===== src/rtl/intr_handshake_ctrl.sv =====
// Multi-channel interrupt handshake controller: arbitrates NCH level requests,
// runs a counter-enable phase, then an acknowledge handshake with timeout abort.
module intr_handshake_ctrl #(
    parameter int NCH     = 4,
    parameter int CNTW    = 4,
    parameter int TIMEOUT = 12,
    parameter bit RR_EN   = 1'b0
) (
    input  logic                                       clock,
    input  logic                                       RESET_G,
    input  logic [NCH-1:0]                             REQ,
    input  logic                                       CONT_EQL,
    output logic [((NCH > 1) ? $clog2(NCH) : 1)-1:0]   GNT_SEL,
    output logic [NCH-1:0]                             USCITE,
    output logic                                       GNT_VLD,
    output logic                                       ENABLE_COUNT,
    output logic                                       ACKOUT,
    output logic                                       TO_ERR,
    output logic                                       BUSY
);

    localparam int              SELW     = (NCH > 1) ? $clog2(NCH) : 1;
    localparam logic [CNTW-1:0] TO_LAST  = CNTW'(TIMEOUT - 1);
    localparam logic [SELW-1:0] LAST_RST = SELW'(NCH - 1);

    typedef enum logic [2:0] {
        S_IDLE = 3'd0,
        S_ARB  = 3'd1,
        S_ENIN = 3'd2,
        S_ACK  = 3'd3,
        S_DONE = 3'd4
    } state_t;

    state_t          state, state_nxt;
    logic [SELW-1:0] gnt_idx, gnt_nxt;
    logic [SELW-1:0] last_idx, last_nxt;
    logic [SELW-1:0] win_idx;
    logic [SELW-1:0] scan_idx;
    logic [CNTW-1:0] to_cnt, to_cnt_nxt;
    logic            err_flag, err_nxt;
    logic            req_gnt;

    assign req_gnt = REQ[gnt_idx];

    // Winner search: scanning from the farthest candidate to the nearest lets
    // the highest-priority set request overwrite all others.
    always_comb begin
        win_idx  = '0;
        scan_idx = '0;
        if (RR_EN) begin
            for (int off = NCH; off >= 1; off--) begin
                scan_idx = SELW'((int'(last_idx) + off) % NCH);
                if (REQ[scan_idx]) win_idx = scan_idx;
            end
        end else begin
            for (int i = NCH - 1; i >= 0; i--) begin
                if (REQ[i]) win_idx = SELW'(i);
            end
        end
    end

    always_comb begin
        state_nxt  = state;
        gnt_nxt    = gnt_idx;
        last_nxt   = last_idx;
        to_cnt_nxt = to_cnt;
        err_nxt    = err_flag;
        case (state)
            S_IDLE: begin
                if (|REQ) state_nxt = S_ARB;
            end
            S_ARB: begin
                if (REQ == '0) begin
                    state_nxt = S_IDLE;
                end else begin
                    gnt_nxt   = win_idx;
                    state_nxt = S_ENIN;
                end
            end
            S_ENIN: begin
                if (!req_gnt) begin
                    state_nxt = S_IDLE;
                    gnt_nxt   = '0;
                end else if (CONT_EQL) begin
                    state_nxt  = S_ACK;
                    to_cnt_nxt = '0;
                end
            end
            S_ACK: begin
                to_cnt_nxt = to_cnt + 1'b1;
                // A request drop wins over a coincident timeout.
                if (!req_gnt) begin
                    state_nxt = S_DONE;
                    err_nxt   = 1'b0;
                end else if (to_cnt == TO_LAST) begin
                    state_nxt = S_DONE;
                    err_nxt   = 1'b1;
                end
            end
            S_DONE: begin
                last_nxt  = gnt_idx;
                gnt_nxt   = '0;
                err_nxt   = 1'b0;
                state_nxt = S_IDLE;
            end
            default: begin
                state_nxt = S_IDLE;
                gnt_nxt   = '0;
                err_nxt   = 1'b0;
            end
        endcase
    end

    always_ff @(posedge clock) begin
        if (RESET_G) begin
            state    <= S_IDLE;
            gnt_idx  <= '0;
            last_idx <= LAST_RST;
            to_cnt   <= '0;
            err_flag <= 1'b0;
        end else begin
            state    <= state_nxt;
            gnt_idx  <= gnt_nxt;
            last_idx <= last_nxt;
            to_cnt   <= to_cnt_nxt;
            err_flag <= err_nxt;
        end
    end

    // Outputs decode only registered state, so no input reaches an output combinationally.
    assign BUSY         = (state != S_IDLE);
    assign GNT_VLD      = (state == S_ENIN) || (state == S_ACK);
    assign ENABLE_COUNT = (state == S_ENIN);
    assign ACKOUT       = (state == S_ACK);
    assign TO_ERR       = (state == S_DONE) && err_flag;
    assign GNT_SEL      = GNT_VLD ? gnt_idx : '0;
    assign USCITE       = GNT_VLD ? (NCH'(1) << gnt_idx) : '0;

endmodule

===== config.mk =====
export PLATFORM = asap7
export DESIGN_NAME = intr_handshake_ctrl
export DESIGN_NICKNAME = d
export VERILOG_FILES = /design/src/rtl/intr_handshake_ctrl.sv
export SDC_FILE = /design/constraint.sdc
export NUM_CORES = 1
export LEC_CHECK = 0
export BUFFER_PORTS_ARGS = -buffer_cell BUFx4_ASAP7_75t_R
export CAP_MARGIN = 20
export CORE_MARGIN = 0.75
export CORE_UTILIZATION = 53
export CORNER = BC
export DETAILED_ROUTE_END_ITERATION = 8
export PLACE_DENSITY = 0.79
export SYNTH_ARGS = -nofsm -noshare
export SYNTH_HDL_FRONTEND = slang
export SYNTH_SLANG_ARGS = --single-unit

===== constraint.sdc =====
# times in ps, capacitances in fF
create_clock -name clock -period 229 [get_ports clock]
set_clock_uncertainty 10 [all_clocks]
set_input_delay 22.9 -clock clock [delete_from_list [all_inputs] [get_ports clock]]
set_output_delay 22.9 -clock clock [all_outputs]
set_load 2 [all_outputs]

== Word level (Yosys, flattened, before mapping) ==
Cells that the tools add are included.

* Memory bits (read-only): 0
* Output and inout bits: 11
* Bits in latches: 0
* Word-level logic and storage cells: 58
* Bits of input ports: 7
* Flip-flop bits (word level): 10
* RAM bits: 0
* Memories: 0

* Muxes and demuxes: 24
* Order comparisons: 1
* Multipliers: 0
* Shifts and indexed selects: 1
* Equality and inequality tests: 12
* Bitwise logic cells: 2
* Div/mod/pow operators: 0
* Add/sub/neg operators: 1
* Reductions and logical operators: 13

{| class="wikitable"
|+ Operators by type and width
! kind !! number
|-
| 2-to-1 mux 2 bit || 8
|-
| 2-to-1 mux 3 bit || 5
|-
| 2-to-1 mux 4 bit || 3
|-
| one-hot mux 3 bit (4 select lines) || 1
|-
| AND reduction 3 bit || 3
|-
| != test 2 bit, second input constant || 4
|-
| one-hot mux 4 bit (2 select lines) || 1
|-
| equality test 3 x 2 -> 1 bit, second input constant || 2
|-
| one-hot mux 2 bit (3 select lines) || 1
|-
| adder 4 x 1 -> 4 bit, second input constant || 1
|-
| equality test 4 bit, second input constant || 1
|-
| zero test 4 bit || 1
|-
| OR reduction 4 bit || 1
|-
| left shift 1 x 2 -> 4 bit, first input constant || 1
|-
| equality test 3 x 1 -> 1 bit, second input constant || 1
|-
| equality test 3 bit, second input constant || 1
|-
| zero test 3 bit || 1
|-
| less-than comparator 2 x 3 -> 1 bit, second input constant || 1
|-
| 2-to-1 mux 1 bit || 3
|-
| != test 3 x 2 -> 1 bit, second input constant || 1
|-
| != test 3 bit, second input constant || 1
|-
| nonzero test 3 bit || 1
|-
| OR reduction 3 bit || 1
|-
| binary-select mux 1 bit (select 2 bit) || 1
|-
| other kinds (8) || 9
|}

== Logic depth before layout (Yosys ltp) ==
* Depth after elaboration: 6
* Gate-level depth with buffers: 6
* Mapped depth without buffers: 5

== Worst setup path after synthesis ==
No wires, ideal clock.

* Path type: reg-to-reg
* Start point: register gnt_idx[1]
* End point: register gnt_idx[1]
* Cell stages (with the launch flop): 6
* Data required time: 208.9 ps
* Path slack: 52.7 ps
* Library setup time: 10.1 ps
* Data arrival time: 156.2 ps
* Buffers on the path: 0
* Clock period less this slack: 176.3 ps
* Cells stage by stage: DFFHQNx1 INVx1 AOI211x1 NOR2x1 OA211x2 AO33x2

* Word-level cells in the longest chain between the ends: 4

{| class="wikitable"
|+ Ends and longest elaborated chain
! element !! line !! text
|-
| start: declaration || 35 || <nowiki>logic [SELW-1:0] gnt_idx, gnt_nxt;</nowiki>
|-
| start signal: assignment || 123 || <nowiki>gnt_idx <= gnt_nxt;</nowiki>
|-
| binary-select mux 1 bit (select 2 bit) || 43 || <nowiki>assign req_gnt = REQ[gnt_idx];</nowiki>
|-
| 2-to-1 mux 1 bit (implied by the code) || 43 ||
|-
| != test 2 bit (no source line) || - ||
|-
| AND reduction 3 bit (no source line) || - ||
|}

Every way passes these cells. The select of a mux whose other input is x is not followed.
A chain may end at the register's enable or synchronous reset.

== Final worst setup path ==
* Start point: register gnt_idx[1]
* End point: output port USCITE[2]

* Word-level cells in the longest chain between the ends: 2

{| class="wikitable"
|+ Ends and longest elaborated chain
! element !! line !! text
|-
| left shift 1 x 2 -> 4 bit || 137 || <nowiki>assign USCITE = GNT_VLD ? (NCH'(1) << gnt_idx) : '0;</nowiki>
|-
| 2-to-1 mux 4 bit || 137 ||
|-
| end: declaration || 14 || <nowiki>output logic [NCH-1:0] USCITE,</nowiki>
|}

Every way passes these cells.

==> run metrics <==
outcome finished clean; Post-Syn Nets 102; # DRC 0; Longest Clk Path Bufs 2; R2R Path Start gnt_idx[1]; Seq/Total Area, Yosys 27.3%; Seq. cell area 2.92 µm²; cell area after synthesis 10.7 µm²; Pwr Density 15000 nW/µm²; synthesized flop and latch total 10; worst IR drop on VDD 5.38 mV; pre-CTS WS 40.3 ps; n_diodes 0; hold depth 3; buffers added on ports 17; Synth Flop Type DFFHQNx1; synth unique cells 26; I/O pin total 18; multi-input logic area 6.39 µm²; Clock Latency Late Sink ~29 ps; layout cell share with drive strength beyond 1 35.7%; hold wc startpoint RESET_G; Root Buffer Master BUFx2; Routed WL 212 µm; Fillers ~110; Worst Tran Pin Value 54.6 ps; YS warnings 1; LEAKAGE roughly 8.4 nW; Final nets 124; critical path type register to primary output; vias in the first global route between 800 and 900; Num Clock Sinks 10; Worst Hold End state[1]; HP Class input port to register; final worst path period share 85.4%; Setup crit end kind primary output; DIE HEIGHT 5.99 µm; R2R depth 5; mean post-synth cell area between 0.1 and 0.15 µm²; Critical Path RT 196 ps; Iter 0 DRT Violations 13; Setup Total Neg Slack 0 ps; largest net degree at the start of global routing 13; total of max-cap violations 0; min cycle time layout 196 ps; Detail Route Antenna Nets 0; Core Area 19.4 µm²; H-tree Lvls 1; initial core utilization between 50 and 60%; FF-to-FF setup slack approximately 44 ps; routability cong. 0.516; DRT Pass-1 Iters 3; Mapped Cells 95; Die X-Extent about 6.0 µm; via count 928; area grow syn2layout 26.3%; Final Hold Vio Count 0; Rel. slew slack 82.9%; f_max approximately 5100 MHz; Vias/cell 6.31; TritonCTS clock tree built; Worst-path clk slew between 10 and 15 ps; drt wl/cell 1.44 µm; reg2reg end gnt_idx[1]; CTS buffer count 3; gr usage total approximately 7.9%; Setup Fix Bufs, Post-CTS 0; RSZ-0062 raised after global routing false; DIE AREA 35.9 µm²; post-DP HPWL 169 µm; fraction of registers with async set/reset 0%; CP startpoint kind register; total gr overflow 0; Final WS setup ~33 ps; Final Max Tran Viols 0; worst-path fanout max 5; first-pass GRT wire length 351 µm; final setup violation count 0; Worst EP arrival 163 ps; Site Rows 16
-- Yosys cell counts, types with 2 or more instances --
| master | n | area share [%] |
|---|---|---|
| AO21x1 | 10 | 8.2 |
| NAND2x1 | 4 | 3.3 |
| AND2x2 | 5 | 4.1 |
| AND5x1 | 2 | 2.2 |
| AO32x1 | 3 | 3.3 |
| INVx1 | 15 | 6.1 |
| DFFHQNx1 | 10 | 27 |
| OR3x1 | 3 | 2.5 |
| OA211x2 | 3 | 3.3 |
| BUFx2 | 2 | 1.4 |
| OA21x2 | 3 | 2.9 |
| INVx2 | 2 | 1.1 |
| OR4x1 | 2 | 1.9 |
| AOI221x1 | 2 | 3.8 |
| AND4x1 | 6 | 5.7 |
| AND3x1 | 10 | 8.2 |
| AOI211x1 | 2 | 3.3 |
| NOR2x1 | 3 | 2.5 |
-- worst max-delay path by stage --
| stage | startpoint | end | slack [ps] | cells after the start |
|---|---|---|---|---|
| finish | gnt_idx[1] | USCITE[2] | 33 | 4 |
| global route | gnt_idx[1] | USCITE[2] | 29 | 4 |
| CTS | gnt_idx[1] | USCITE[2] | 35 | 4 |
| detailed placement | gnt_idx[1] | gnt_idx[1] | 40 | 5 |
| global placement | gnt_idx[1] | gnt_idx[1] | 40 | 5 |
| floorplan | gnt_idx[1] | gnt_idx[1] | 53 | 5 |
-- where the power goes --
group | leakage [nW] | switching (mW) | internal [mW] | total [mW]
registers | 1.64 | 0.00602 | 0.0731 | 0.0791
logic | 6.66 | 0.0409 | 0.0424 | 0.0833
clock network | 0.130 | 0.0218 | 0.0177 | 0.0395
total | 8.43 | 0.0688 | 0.133 | 0.202
-- state kept, by name, summed over array words and instances (netlist names) --
register	cells
err_flag	1
to_cnt	4
gnt_idx	2
state	3
-- area by class of cell --
cell class	count	share of cell area [%]
Tap cell	32	6.91
Multi-Input combinational cell	62	47.3
Sequential cell	10	21.6
Clock buffer	3	1.62
Inverter	18	6.59
Timing Repair Buffer	22	16.0
-- per-layer routing --
metal  wire length, µm  vias to the layer above  track usage, %
M7                   0                        -               0
M6                   0                        0               0
M5                   5                        0            2.03
M4                  17                       12            3.54
M3                 108                       46            16.8
M2                  81                      489            16.3
M1                   -                      381               -
-- worst max-delay path, stage by stage (launching register included) --
cell and delay (ps):
DFFHQNx1 48, INVx1 25, AND3x1 26, AND2x2 16, BUFx4 18
-- timing repair --
action,in CTS,in global routing
hold buffers,1,0
endpoints found under the hold margin,1,0
resized for setup,0,0
-- logic make-up after synthesis --
logic type,share of synthesized area (%)
AO/OA/AOI/OAI,27.1
AND/OR/NAND/NOR,32.6
buffers and inverters,13.0
flip-flops,27.3
-- placed cells by master, fill, tap and decap left out, drive strengths merged --
master,instances
NAND3,1
AND5,2
AOI211,2
OR3,3
OA21,3
OR2,1
AO21,10
INV,18
AND2,5
OA211,3
DFFHQN,10
NAND2,4
AND4,6
AO32,3
OAI21,1
AND3,10
NOR2,3
AO33,1
AOI221,2
OR4,2
BUF,25
-- stage by stage --
stage / util, % / area, µm² / hold slack (ps) / cells / total power, mW
after global routing: 69.7 / 13.5 / 11.6 / 147 / 0.208
after CTS: 69.7 / 13.5 / 10.4 / 147 / 0.202
after detailed placement: 68.2 / 13.2 / 30.8 / 143 / 0.164
after global placement: 68.2 / 13.2 / 31.3 / 143 / 0.163
after floorplan: - / 10.7 / 9.58 / 95 / 0.144
final: 69.7 / 13.5 / 10.5 / 147 / 0.202
Note: power is estimated with default switching activity, not from simulation.
